$ cat src/rtl/rd_pkg.sv
// Shared types for the round-robin read descriptor scheduler.
package rd_pkg;

    typedef enum logic [1:0] {
        IDLE    = 2'd0,
        ISSUE   = 2'd1,
        WAIT    = 2'd2,
        RELEASE = 2'd3
    } sched_state_e;

    localparam int DESC_W = 96;

    typedef struct packed {
        logic [31:0] control;
        logic [31:0] addr;
        logic [31:0] len;
    } desc_t;

endpackage

$ cat src/rtl/rd_sched_rr_arbiter.sv
// Combinational round-robin pick: the first set req bit after ptr wins, wrapping modulo NUM_REQ.
module rr_arbiter
    import rd_pkg::*;
#(
    parameter int NUM_REQ = 4,
    parameter int ID_W    = $clog2(NUM_REQ)
) (
    input  logic [NUM_REQ-1:0] req,
    input  logic [ID_W-1:0]    ptr,
    output logic [NUM_REQ-1:0] grant,
    output logic [ID_W-1:0]    grant_idx,
    output logic               any_req
);

    logic            found;
    logic [ID_W-1:0] idx;

    always_comb begin
        grant     = '0;
        grant_idx = '0;
        found     = 1'b0;
        idx       = '0;
        // ptr itself is the last served requester, so it is searched last.
        for (int i = 1; i <= NUM_REQ; i++) begin
            idx = ID_W'((int'(ptr) + i) % NUM_REQ);
            if (!found && req[idx]) begin
                found      = 1'b1;
                grant[idx] = 1'b1;
                grant_idx  = idx;
            end
        end
    end

    assign any_req = |req;

endmodule

$ cat src/rtl/rd_sched.sv
// Round-robin descriptor scheduler feeding the packet reader; one descriptor in flight at a time.
// Optional WAIT watchdog is compiled in with `define SCHED_TIMEOUT_EN.
module rd_sched
    import rd_pkg::*;
#(
    parameter int NUM_REQ     = 4,
`ifdef SCHED_TIMEOUT_EN
    parameter int TIMEOUT_CYC = 4096,
`endif
    parameter int ID_W        = $clog2(NUM_REQ)
) (
    input  logic                  clk,
    input  logic                  reset,
    input  logic [NUM_REQ-1:0]    req_valid,
    input  logic [NUM_REQ*32-1:0] req_control,
    input  logic [NUM_REQ*32-1:0] req_addr,
    input  logic [NUM_REQ*32-1:0] req_len,
    output logic [NUM_REQ-1:0]    req_ready,
    output logic [NUM_REQ-1:0]    req_done,
    output logic                  rd_start,
    output logic [31:0]           rd_control,
    output logic [31:0]           rd_pkt_addr,
    output logic [31:0]           rd_pkt_len,
    input  logic                  rd_done,
    output logic                  busy,
    output logic [ID_W-1:0]       grant_id,
    output logic                  err_timeout
);

    sched_state_e         state, state_nxt;
    logic [ID_W-1:0]      ptr;
    logic [ID_W-1:0]      gid;
    logic [NUM_REQ-1:0]   gid_onehot;
    desc_t                desc, desc_sel;
    logic [NUM_REQ-1:0]   arb_grant;
    logic [ID_W-1:0]      arb_idx;
    logic                 arb_any;
    logic                 wait_expired;

    rr_arbiter #(
        .NUM_REQ (NUM_REQ),
        .ID_W    (ID_W)
    ) u_arb (
        .req       (req_valid),
        .ptr       (ptr),
        .grant     (arb_grant),
        .grant_idx (arb_idx),
        .any_req   (arb_any)
    );

    always_comb begin
        desc_sel = '0;
        for (int i = 0; i < NUM_REQ; i++) begin
            if (arb_grant[i]) begin
                desc_sel.control = desc_sel.control | req_control[32*i +: 32];
                desc_sel.addr    = desc_sel.addr    | req_addr[32*i +: 32];
                desc_sel.len     = desc_sel.len     | req_len[32*i +: 32];
            end
        end
    end

    assign gid_onehot = NUM_REQ'(1) << gid;

    // Handshake: a requester holds req_valid and its descriptor stable until its
    // req_ready pulse; ready pulses once per descriptor, in the cycle after capture.
    always_comb begin
        state_nxt = state;
        req_ready = '0;
        req_done  = '0;
        rd_start  = 1'b0;
        case (state)
            IDLE: begin
                if (arb_any) state_nxt = ISSUE;
            end
            ISSUE: begin
                req_ready = gid_onehot;
                if (desc.len != '0) begin
                    rd_start  = 1'b1;
                    state_nxt = WAIT;
                end else begin
                    state_nxt = RELEASE;
                end
            end
            WAIT: begin
                if (rd_done || wait_expired) state_nxt = RELEASE;
            end
            RELEASE: begin
                req_done  = gid_onehot;
                state_nxt = IDLE;
            end
            default: state_nxt = IDLE;
        endcase
    end

    always_ff @(posedge clk) begin
        if (!reset) begin
            state <= IDLE;
            ptr   <= ID_W'(NUM_REQ - 1);
            gid   <= '0;
            desc  <= '0;
        end else begin
            state <= state_nxt;
            if (state == IDLE && arb_any) begin
                desc <= desc_sel;
                gid  <= arb_idx;
            end
            if (state == RELEASE) ptr <= gid;
        end
    end

`ifdef SCHED_TIMEOUT_EN
    localparam int CNT_W = $clog2(TIMEOUT_CYC) + 1;

    logic [CNT_W-1:0] wait_cnt;
    logic             err_q;

    assign wait_expired = (wait_cnt == CNT_W'(TIMEOUT_CYC - 1));

    // ISSUE is the only way into WAIT, so clearing there clears on WAIT entry.
    always_ff @(posedge clk) begin
        if (!reset) begin
            wait_cnt <= '0;
            err_q    <= 1'b0;
        end else begin
            if (state == ISSUE) wait_cnt <= '0;
            else if (state == WAIT) wait_cnt <= wait_cnt + 1'b1;
            if (state == WAIT && wait_expired && !rd_done) err_q <= 1'b1;
        end
    end

    assign err_timeout = err_q;
`else
    assign wait_expired = 1'b0;
    assign err_timeout  = 1'b0;
`endif

    assign busy        = (state != IDLE);
    assign grant_id    = gid;
    assign rd_control  = desc.control;
    assign rd_pkt_addr = desc.addr;
    assign rd_pkt_len  = desc.len;

endmodule

$ cat config.mk
export PLATFORM = asap7
export DESIGN_NAME = rd_sched
export DESIGN_NICKNAME = d
export VERILOG_FILES = /design/src/rtl/rd_pkg.sv /design/src/rtl/rd_sched_rr_arbiter.sv /design/src/rtl/rd_sched.sv
export SDC_FILE = /design/constraint.sdc
export NUM_CORES = 1
export LEC_CHECK = 0
export BUFFER_PORTS_ARGS = -buffer_cell BUFx2_ASAP7_75t_R
export CAP_MARGIN = 10
export CORE_AREA = 1 1 16 16.2
export CORNER = WC
export DETAILED_ROUTE_END_ITERATION = 8
export DIE_AREA = 0 0 17 17.2
export GPL_ROUTABILITY_DRIVEN = 0
export HOLD_SLACK_MARGIN = 3.0
export PLACE_DENSITY = 0.84
export RECOVER_POWER = 50
export SYNTH_ARGS = -nofsm -noshare
export SYNTH_HDL_FRONTEND = slang
export SYNTH_SLANG_ARGS = --single-unit
$ cat constraint.sdc
# times in ps, capacitances in fF
create_clock -name clk -period 840 [get_ports clk]
set_input_delay 42 -clock clk [delete_from_list [all_inputs] [get_ports clk]]
set_output_delay 42 -clock clk [all_outputs]
set_load 0.5 [all_outputs]
==> results of run 1 <==
-- metal layers --
layer	vias to the layer above	track usage, %	part of all wire, %
M7	-	0	0
M6	2	0	0
M5	4	9.195	11
M4	356	7.112	16
M3	953	23.11	41
M2	4751	27.32	31
M1	3682	-	-
-- area by class of cell --
| class | instances | area [µm²] |
|---|---|---|
| sequential | 102 | 29.74 |
| inverter | 107 | 4.695 |
| clock buffer | 12 | 1.764 |
| timing repair buffer | 516 | 38.01 |
| tap | 112 | 3.266 |
| tie | 1 | 0.04374 |
| multi-input combinational | 451 | 51.53 |
| fill | 1260 | 96.26 |
| clock inverter | 4 | 0.8602 |
-- power groups by stage --
stage          Combinational (mW)  Sequential, mW  Clock, mW
2_1_floorplan               0.174           0.169          0
3_3_place_gp                0.190           0.174          0
3_5_place_dp                0.192           0.174          0
4_1_cts                     0.192           0.170     0.0785
5_1_grt                     0.202           0.171     0.0820
6_report                    0.193           0.169     0.0785
-- state kept, by name, summed over array words and instances, names as in the netlist --
name,count
grant_id,2
rd_pkt_addr,32
state,2
ptr,2
rd_control,32
rd_pkt_len,32
-- critical path, stage by stage (launching register included) --
cell and delay, ps:
DFFHQNx1 136, AO21x1 55, NAND2x1 16, OA211x2 133, BUFx5 119, AO222x2 63, OA211x2 38
-- through the flow --
stage	utilization (%)	setup slack, ps	area, µm²	hold slack (ps)
2_1_floorplan	-	403.4	104.4	74.63
3_3_place_gp	56.09	253.7	126.9	103.8
3_5_place_dp	56.09	246.4	126.9	105.1
4_1_cts	57.28	241.2	129.6	7.004
5_1_grt	57.44	191.4	129.9	3.117
6_report	57.44	204.8	129.9	10.65
-- cell families (layout without fill, tap and decap cells) --
group / after synthesis / count (layout) / synth area share (%)
other: 1 / 1 / 0.04191
AO/OA/AOI/OAI: 314 / 314 / 37.48
buffers and inverters: 289 / 639 / 22.10
XOR/XNOR: 1 / 1 / 0.1537
AND/OR/NAND/NOR: 136 / 136 / 11.72
flip-flops: 102 / 102 / 28.50
-- final timing paths --
kind | to | startpoint | slack (ps) | cells after the start
worst max register to register | rd_pkt_len[25] | ptr[1] | 205 | 6
worst min-delay path | rd_pkt_addr[13] | req_addr[109] | 11 | 3
worst min register to register | rd_pkt_addr[3] | rd_pkt_addr[3] | 124 | 2
worst max-delay path | rd_pkt_len[25] | ptr[1] | 205 | 6
-- synthesized netlist by cell type, types with 2 or more instances --
master	number
AND2x2	2
BUFx12f	5
AND3x1	9
AND4x1	8
DFFHQNx1	102
BUFx3	37
AO222x2	96
INVx1	106
OA21x2	7
NAND2x1	101
NOR2x1	7
BUFx2	90
AO221x1	2
AO21x1	105
AND5x1	4
BUFx6f	49
OA211x2	102
==> flow_metrics.env, run 1 <==
export IMPL_clk_root_buffer_cell="BUFx4"
export IMPL_synth_cell_types=28
export IMPL_rsz0062_at_grt="false"
export IMPL_slew_headroom_pct=12.52
export IMPL_synth_top_cell_area_share_pct=28.50
export IMPL_ir_drop_mv=1.249
export IMPL_m4_wirelength_um=559
export IMPL_layout_common_cells="BUFx2 (509), INVx1 (106), AO21x1 (104)"
export IMPL_finalHoldViolCount=0
export IMPL_clock_path_buffers=2
export IMPL_mappedNetlistArea_um2=104.4
export IMPL_drtIter0Drc=264
export IMPL_power_leakage_nw=1470
export IMPL_cts_resized=0
export IMPL_finalCriticalPeriod_ps=635.2
export IMPL_setup_tns_ps=0
export IMPL_ys_ff_latch=102
export IMPL_power_frac_clock_pct=17.8
export IMPL_hold_buffers=1
export IMPL_power_mw=0.4407
export IMPL_drcViolationCount=0
export IMPL_switchingPower_mw=0.1410
export IMPL_ys_warn_count=1
export IMPL_hp_class="in2reg"
export IMPL_async_reset_ff_share_pct=0
export IMPL_layout_commonest_cell="BUFx2"
export IMPL_arrival_ps=713
export IMPL_clock_latency_ps=101
export IMPL_fp_row_count=56
export IMPL_ant_nets=0
export IMPL_fmax_ghz=1.574
export IMPL_via_per_inst=7.470
export IMPL_initial_utilization_pct=46.15
export IMPL_synth_area_per_cell_um2=0.1238
export IMPL_drive_above_1_share_pct=62.36
export IMPL_core_um2=226.2
export IMPL_seq_power_share_pct=38.5
export IMPL_routedWlPerCell_um=2.597
export IMPL_io_buffer_count=498
export IMPL_fin_skew_ps=9.735
export IMPL_ys_flop_type="DFFHQNx1"
export IMPL_netSwitchingFraction_pct=31.99
export IMPL_cts_tree="done"
export IMPL_firstDrtPassIters=5
export IMPL_fp_dieH_um=17.20
export IMPL_period_share_pct=75.62
export IMPL_grt_start_max_net_pins=56
export IMPL_grt_pass1_wl_um=4917
export IMPL_final_nets=1579
export IMPL_postSynthCellCount=843
export IMPL_path_clk_slew_ps=52
export IMPL_io_pins=500
export IMPL_synth_net_count=1234
export IMPL_diodes=0
export IMPL_final_cells=1305
export IMPL_grt_util_all_layers_pct=13.35
export IMPL_worst_setup_path_type="reg2reg"
export IMPL_power_density_nw_per_um2=3393
export IMPL_drt_m2_wl_um=1057
export IMPL_slew_viol_final=0
export IMPL_die_w_um=17
export IMPL_synth_top_cell_by_area="DFFHQNx1"
export IMPL_setup_viol=0
export IMPL_critPathLaunchType="register"
export IMPL_dp_cells=1283
export IMPL_internal_power_mw=0.2983
export IMPL_ys_seq_area_share_pct=28.50
export IMPL_die_area_um2=292.4
export IMPL_cp_max_fo=51
export IMPL_vias=9748
export IMPL_combPwrFrac_pct=43.7
export IMPL_numCtsBuffers=9
export IMPL_postCtsSetupBuffers=0
export IMPL_status="complete, no violations"
export IMPL_worstMarginPinSlew_ps=279.9
export IMPL_clock_sinks=102
export IMPL_endpoint_kind="register"
export IMPL_route_m3_wl_um=1387
export IMPL_dpl_hpwl_um=2679
export IMPL_cap_violations=0
export IMPL_htreeDepth=3
export IMPL_gr_total_overflow=0
export IMPL_syn_to_final_growth_pct=24.48
export IMPL_grt_pass1_vias=9555
export IMPL_synth_area_leaders="DFFHQNx1 (28%), AO222x2 (16%), OA211x2 (11%), AO21x1 (8.8%), NAND2x1 (8.5%)"
export IMPL_crit_required_ps=918
export IMPL_totalWireLength_um=3389
Note: power is estimated with default switching activity, not from simulation.
==> run 2: changes to the inputs <==
--- a/config.mk
+++ b/config.mk
@@ -5,12 +5,12 @@
 export SDC_FILE = /design/constraint.sdc
 export NUM_CORES = 1
 export LEC_CHECK = 0
+export ABC_AREA = 1
 export BUFFER_PORTS_ARGS = -buffer_cell BUFx2_ASAP7_75t_R
 export CAP_MARGIN = 10
-export CORE_AREA = 1 1 16 16.2
+export CORE_UTILIZATION = 50
 export CORNER = WC
 export DETAILED_ROUTE_END_ITERATION = 8
-export DIE_AREA = 0 0 17 17.2
 export GPL_ROUTABILITY_DRIVEN = 0
 export HOLD_SLACK_MARGIN = 3.0
 export PLACE_DENSITY = 0.84
==> constraint.sdc (replaced) <==
# times in ps, capacitances in fF
create_clock -name clk -period 610 [get_ports clk]
set_input_delay 30.5 -clock clk [delete_from_list [all_inputs] [get_ports clk]]
set_output_delay 30.5 -clock clk [all_outputs]
set_load 0.5 [all_outputs]
==> flow_metrics.env, run 2 <==
export IMPL_status="finished, violations left"
export IMPL_violations="setup timing"
export IMPL_numCtsBuffers=9
export IMPL_initial_utilization_pct=51.01
export IMPL_setup_tns_ps=-70.73
export IMPL_seq_area_um2=29.76
export IMPL_fp_row_count=60
export IMPL_ys_flop_type="DFFHQNx1"
export IMPL_firstDrtPassIters=4
export IMPL_drtIter0Drc=413
export IMPL_synth_net_count=1665
export IMPL_period_share_pct=102.9
export IMPL_grt_util_all_layers_pct=19.02
export IMPL_dpl_hpwl_um=3638
export IMPL_postSynthCellCount=1274
export IMPL_mappedNetlistArea_um2=135.7
export IMPL_via_per_inst=7.520
export IMPL_fin_skew_ps=8.651
export IMPL_drcViolationCount=0
export IMPL_fp_dieH_um=18.47
export IMPL_clock_path_buffers=2
export IMPL_cts_tree="done"
export IMPL_clock_latency_ps=104
export IMPL_synth_top_cell_area_share_pct=21.92
export IMPL_grt_pass1_wl_um=8242
export IMPL_slew_viol_final=0
export IMPL_seq_power_share_pct=26.9
export IMPL_synth_compound_area_share_pct=47.69
export IMPL_gr_total_overflow=0
export IMPL_arrival_ps=712
export IMPL_die_area_um2=341.2
export IMPL_power_frac_clock_pct=16.6
export IMPL_synth_area_per_cell_um2=0.1065
export IMPL_ys_warn_count=1
export IMPL_power_density_nw_per_um2=3842
export IMPL_finalHoldViolCount=0
export IMPL_critPathLaunchType="register"
export IMPL_ys_ff_latch=102
export IMPL_layout_common_cells="BUFx2 (1,117), OAI21x1 (198), INVx1 (192)"
export IMPL_final_nets=2724
export IMPL_totalWireLength_um=6805
export IMPL_switchingPower_mw=0.3303
export IMPL_slew_headroom_pct=22.04
export IMPL_final_cells=2458
export IMPL_finalCriticalPeriod_ps=627.9
export IMPL_worst_setup_path_type="reg2reg"
export IMPL_synth_adder_area_share_pct=0
export IMPL_io_pins=500
export IMPL_io_buffer_count=498
export IMPL_grt_pass1_vias=15530
export IMPL_hp_class="in2reg"
export IMPL_fmax_ghz=1.593
export IMPL_endpoint_kind="register"
export IMPL_slowest_delay_ps=132
export IMPL_synth_comb_area_leader="compound AO/OA/AOI/OAI gates"
export IMPL_combPwrFrac_pct=56.5
export IMPL_worst_slack_ps=-17.90
export IMPL_layout_commonest_cell="BUFx2"
export IMPL_clock_sinks=102
export IMPL_synth_common_cells="OAI21x1 (198), INVx1 (194), OA21x2 (184)"
export IMPL_path_clk_slew_ps=57
export IMPL_async_reset_ff_share_pct=0
export IMPL_core_um2=265.9
export IMPL_yosys_area_share_simple_pct=17.46
export IMPL_ir_drop_mv=2.372
export IMPL_setup_viol=10
export IMPL_synth_most_common_cell="OAI21x1"
export IMPL_slowest_stage="DFFHQNx2"
export IMPL_routedWlPerCell_um=2.769
export IMPL_grt_start_max_net_pins=87
export IMPL_nFillCells=821
export IMPL_drive_above_1_share_pct=58.77
export IMPL_power_leakage_nw=2736
export IMPL_diodes=0
export IMPL_vias=18480
export IMPL_die_w_um=18.47
export IMPL_synth_cell_types=25
export IMPL_synth_xor_area_share_pct=0.2472
export IMPL_synth_area_leaders="DFFHQNx1 (22%), OAI21x1 (17%), OA21x2 (14%), AOI21x1 (10%), NOR2x1 (7.3%)"
export IMPL_ys_seq_area_share_pct=21.92
export IMPL_cp_max_fo=53
export IMPL_cap_violations=0
export IMPL_dp_cells=1826
export IMPL_synth_top_cell_by_area="DFFHQNx1"
export IMPL_postCtsSetupBuffers=0
export IMPL_crit_required_ps=694
export IMPL_multiInputGateArea_um2=89.05
export IMPL_worstMarginPinSlew_ps=249.5
export IMPL_clk_root_buffer_cell="BUFx4"
export IMPL_syn_to_final_growth_pct=62.90
export IMPL_ant_nets=0
export IMPL_internal_power_mw=0.5160
export IMPL_htreeDepth=3
export IMPL_crit_chain="XOR2x2, OAI21x1, NAND2x2, NOR2x2, NAND3x1, NAND2x1, BUFx12, OAI21x1, NAND2x1, NOR2x1, AOI21x1, BUFx2"
export IMPL_netSwitchingFraction_pct=38.90
run 2: cell count changes in the layout (fill, tap and decap cells not counted), moves of 7 or more:
cell,previous run,this run
AND3x1,9,17
NOR2x1,7,111
BUFx2,509,1117
AO222x2,96,0
BUFx6f,4,11
OA211x2,102,1
OAI21x1,1,198
AOI21x1,1,116
INVx1,106,192
OA21x2,7,184
NAND2x1,101,108
BUFx3,1,8
run 2: routing by layer:
layer | routed length [µm] | up-vias | track usage (%) | part of all wire (%)
M1 | - | 6291 | - | -
M3 | 3296 | 2593 | 39.16 | 48
M7 | 21 | - | 0.3309 | 0.31
M6 | 23 | 12 | 0.01811 | 0.34
M5 | 679 | 22 | 8.576 | 10
M4 | 1211 | 621 | 7.528 | 18
M2 | 1572 | 8945 | 37.54 | 23
run 2: final cells by class:
class	instances	area share, %
sequential	102	13.46
multi-input combinational	870	40.30
clock buffer	13	1.207
tap	120	1.583
clock inverter	3	0.3365
inverter	195	3.912
tie	1	0.01979
timing repair buffer	1154	39.18
run 2: worst max-delay path: cells and delay by family, from the launching register on:
kind                      cells  cell delay, ps
AOI/OAI and AO/OA             3              83
buffers and inverters         2              86
and+or+nand+nor               6             189
xor gates and xnor gates      1              67
DFF                           1             132
run 2: what timing repair did:
action                                 4_1_cts  5_1_grt
setup endpoints to repair                    0       94
hold buffers                               370      244
resized for setup                            0       44
endpoints found under the hold margin       99       94
run 2: path summary, 6_finish.rpt:
kind | endpoint | cells past startpoint | start | slack (ps)
worst min register to register | rd_control[26] | 2 | rd_control[26] | 100
worst max-delay path | rd_pkt_addr[19] | 12 | ptr[1] | -18
worst max register to register | rd_pkt_addr[19] | 12 | ptr[1] | -18
worst min-delay path | rd_control[14] | 6 | req_control[14] | 3
run 2: cells by family after synthesis:
family | after synthesis
flip-flops | 102
AO/OA/AOI/OAI | 604
AND/OR/NAND/NOR | 263
other | 1
buffers and inverters | 302
XOR/XNOR | 2
run 2: power by group through the flow:
stage	registers, mW	clock network [mW]	logic, mW
floorplan	0.227	0	0.278
global placement	0.231	0	0.376
detailed placement	0.232	0	0.379
CTS	0.225	0.136	0.424
global route	0.229	0.142	0.491
finish	0.229	0.141	0.480
run 2: per-stage QoR:
step / worst slack (ps) / hold WS (ps) / utilization (%) / area [µm²] / power (mW)
after floorplan: 82.88 / 34.41 / - / 135.7 / 0.5047
after global placement: 40.47 / 71.74 / 64.44 / 171.4 / 0.6075
after detailed placement: 18.27 / 72.49 / 64.44 / 171.4 / 0.6108
after CTS: 5.752 / -26.78 / 75.87 / 201.8 / 0.7848
after global routing: -30.76 / -0.7833 / 83.10 / 221.0 / 0.8619
final: -17.90 / 2.642 / 83.10 / 221.0 / 0.8490
==> run 3: changes to the inputs <==
--- a/config.mk
+++ b/config.mk
@@ -15,6 +15,7 @@
 export HOLD_SLACK_MARGIN = 3.0
 export PLACE_DENSITY = 0.84
 export RECOVER_POWER = 50
+export SKIP_CTS_REPAIR_TIMING = 1
 export SYNTH_ARGS = -nofsm -noshare
 export SYNTH_HDL_FRONTEND = slang
 export SYNTH_SLANG_ARGS = --single-unit
==> flow_metrics.env, run 3 (synthesis results as in run 2) <==
export IMPL_status="finished, violations left"
export IMPL_violations="hold timing, setup timing"
export IMPL_clock_sinks=102
export IMPL_grt_pass1_wl_um=6924
export IMPL_slowest_delay_ps=83
export IMPL_diodes=0
export IMPL_clock_path_buffers=2
export IMPL_period_share_pct=101.6
export IMPL_grt_start_max_net_pins=87
export IMPL_drtIter0Drc=282
export IMPL_switchingPower_mw=0.2993
export IMPL_gr_total_overflow=0
export IMPL_slew_headroom_pct=24.52
export IMPL_setup_viol=6
export IMPL_crit_required_ps=691
export IMPL_io_buffer_count=498
export IMPL_fmax_ghz=1.613
export IMPL_endpoint_kind="register"
export IMPL_internal_power_mw=0.4864
export IMPL_ir_drop_mv=2.092
export IMPL_totalWireLength_um=5539
export IMPL_io_pins=500
export IMPL_via_per_inst=7.267
export IMPL_finalHoldViolCount=96
export IMPL_vias=16080
export IMPL_fp_dieH_um=18.47
export IMPL_netSwitchingFraction_pct=37.97
export IMPL_die_w_um=18.47
export IMPL_route_m3_wl_um=2695
export IMPL_combPwrFrac_pct=53.8
export IMPL_drcViolationCount=0
export IMPL_top_layer="M7"
export IMPL_finalCriticalPeriod_ps=620.0
export IMPL_worst_slack_ps=-10.01
export IMPL_hp_class="in2reg"
export IMPL_dpl_hpwl_um=3638
export IMPL_grt_util_all_layers_pct=16.02
export IMPL_fin_skew_ps=9.056
export IMPL_clock_latency_ps=102
export IMPL_slowest_stage="DFFHQNx1"
export IMPL_crit_chain="BUFx5, AND2x2, OAI21x1, NAND2x2, NOR2x1, AOI21x1, NAND2x1, BUFx10, OAI21x1, NAND2x1, BUFx2, NOR2x1, AOI21x1"
export IMPL_fp_row_count=60
export IMPL_routedWlPerCell_um=2.504
export IMPL_numCtsBuffers=9
export IMPL_seq_power_share_pct=28.7
export IMPL_cts_tree="done"
export IMPL_setup_tns_ps=-19.99
export IMPL_m4_wirelength_um=934
export IMPL_syn_to_final_growth_pct=48.91
export IMPL_drt_m2_wl_um=1445
export IMPL_worst_path_buf_inv=3
export IMPL_cp_max_fo=53
export IMPL_worstMarginPinSlew_ps=241.5
export IMPL_nFillCells=1064
export IMPL_clk_root_buffer_cell="BUFx4"
export IMPL_power_density_nw_per_um2=3901
export IMPL_slew_viol_final=0
export IMPL_layout_common_cells="BUFx2 (874), OAI21x1 (198), INVx1 (192)"
export IMPL_arrival_ps=701
export IMPL_grt_pass1_vias=12690
export IMPL_power_leakage_nw=2439
export IMPL_initial_utilization_pct=51.01
export IMPL_cap_violations=0
export IMPL_drive_above_1_share_pct=53.73
export IMPL_worst_setup_path_type="reg2reg"
export IMPL_layout_commonest_cell="BUFx2"
export IMPL_critPathLaunchType="register"
export IMPL_dp_slack_ps=18.27
export IMPL_final_nets=2478
export IMPL_core_um2=265.9
export IMPL_firstDrtPassIters=6
export IMPL_crit_family="simple AND/OR/NAND/NOR gates"
export IMPL_die_area_um2=341.2
export IMPL_path_clk_slew_ps=56
export IMPL_htreeDepth=3
export IMPL_power_frac_clock_pct=17.5
export IMPL_ant_nets=0
export IMPL_hold_slack_ps=-28.42
==> run 3: cell types whose count changed in the layout (fill, tap and decap cells not counted), sizes merged <==
cell | previous run | this run
BUF | 1167 | 922
NOR2 | 117 | 116
==> run 3: layer usage <==
| layer | vias up | global-route usage [%] |
|---|---|---|
| M7 | - | 0.1158 |
| M6 | 8 | 0 |
| M5 | 8 | 7.150 |
| M4 | 418 | 6.947 |
| M3 | 1845 | 30.11 |
| M2 | 7999 | 34.70 |
| M1 | 5797 | - |
==> run 3: through the flow <==
stage	cells	util, %	instance area, µm²	total power [mW]	hold slack [ps]
final	2212	75.96	202.0	0.7881	-28.42
after global routing	2212	75.96	202.0	0.8063	-32.73
after CTS	1842	65.72	174.8	0.7417	-44.58
after detailed placement	1826	64.44	171.4	0.6108	72.49
after global placement	1826	64.44	171.4	0.6075	71.74
after floorplan	1274	-	135.7	0.5047	34.41
==> run 3: layout make-up <==
class                   instances  area, µm²  area share (%)
tie cells                       1    0.04374         0.02165
well taps                     120      3.499           1.732
inverters                     195      8.646           4.280
flip-flops and latches        102      29.74           14.72
multi-input cells             869      88.73           43.92
clock buffers                  13      2.668           1.321
repair buffers                909      67.94           33.63
clock inverters                 3     0.7436          0.3681
==> run 3: worst paths after layout <==
check | from | slack (ps) | cells after the start | end
hold reg to reg | rd_control[7] | 99 | 2 | rd_control[7]
setup / recovery | ptr[0] | -10 | 13 | rd_pkt_addr[13]
setup reg to reg | ptr[0] | -10 | 13 | rd_pkt_addr[13]
hold / removal | req_control[123] | -28 | 4 | rd_control[27]
==> run 3: power groups by stage <==
stage / Clock (mW) / Sequential (mW) / Combinational (mW)
2_1_floorplan: 0 / 0.227 / 0.278
3_3_place_gp: 0 / 0.231 / 0.376
3_5_place_dp: 0 / 0.232 / 0.379
4_1_cts: 0.136 / 0.225 / 0.381
5_1_grt: 0.140 / 0.227 / 0.439
6_report: 0.138 / 0.226 / 0.424
==> run 3: worst reg2reg max path, delay by kind of cell (launching register included) <==
| family | cells | stage delay, ps |
|---|---|---|
| AOI/OAI and AO/OA | 4 | 172 |
| buffers and inverters | 3 | 145 |
| DFF | 1 | 83 |
| and+or+nand+nor | 6 | 199 |
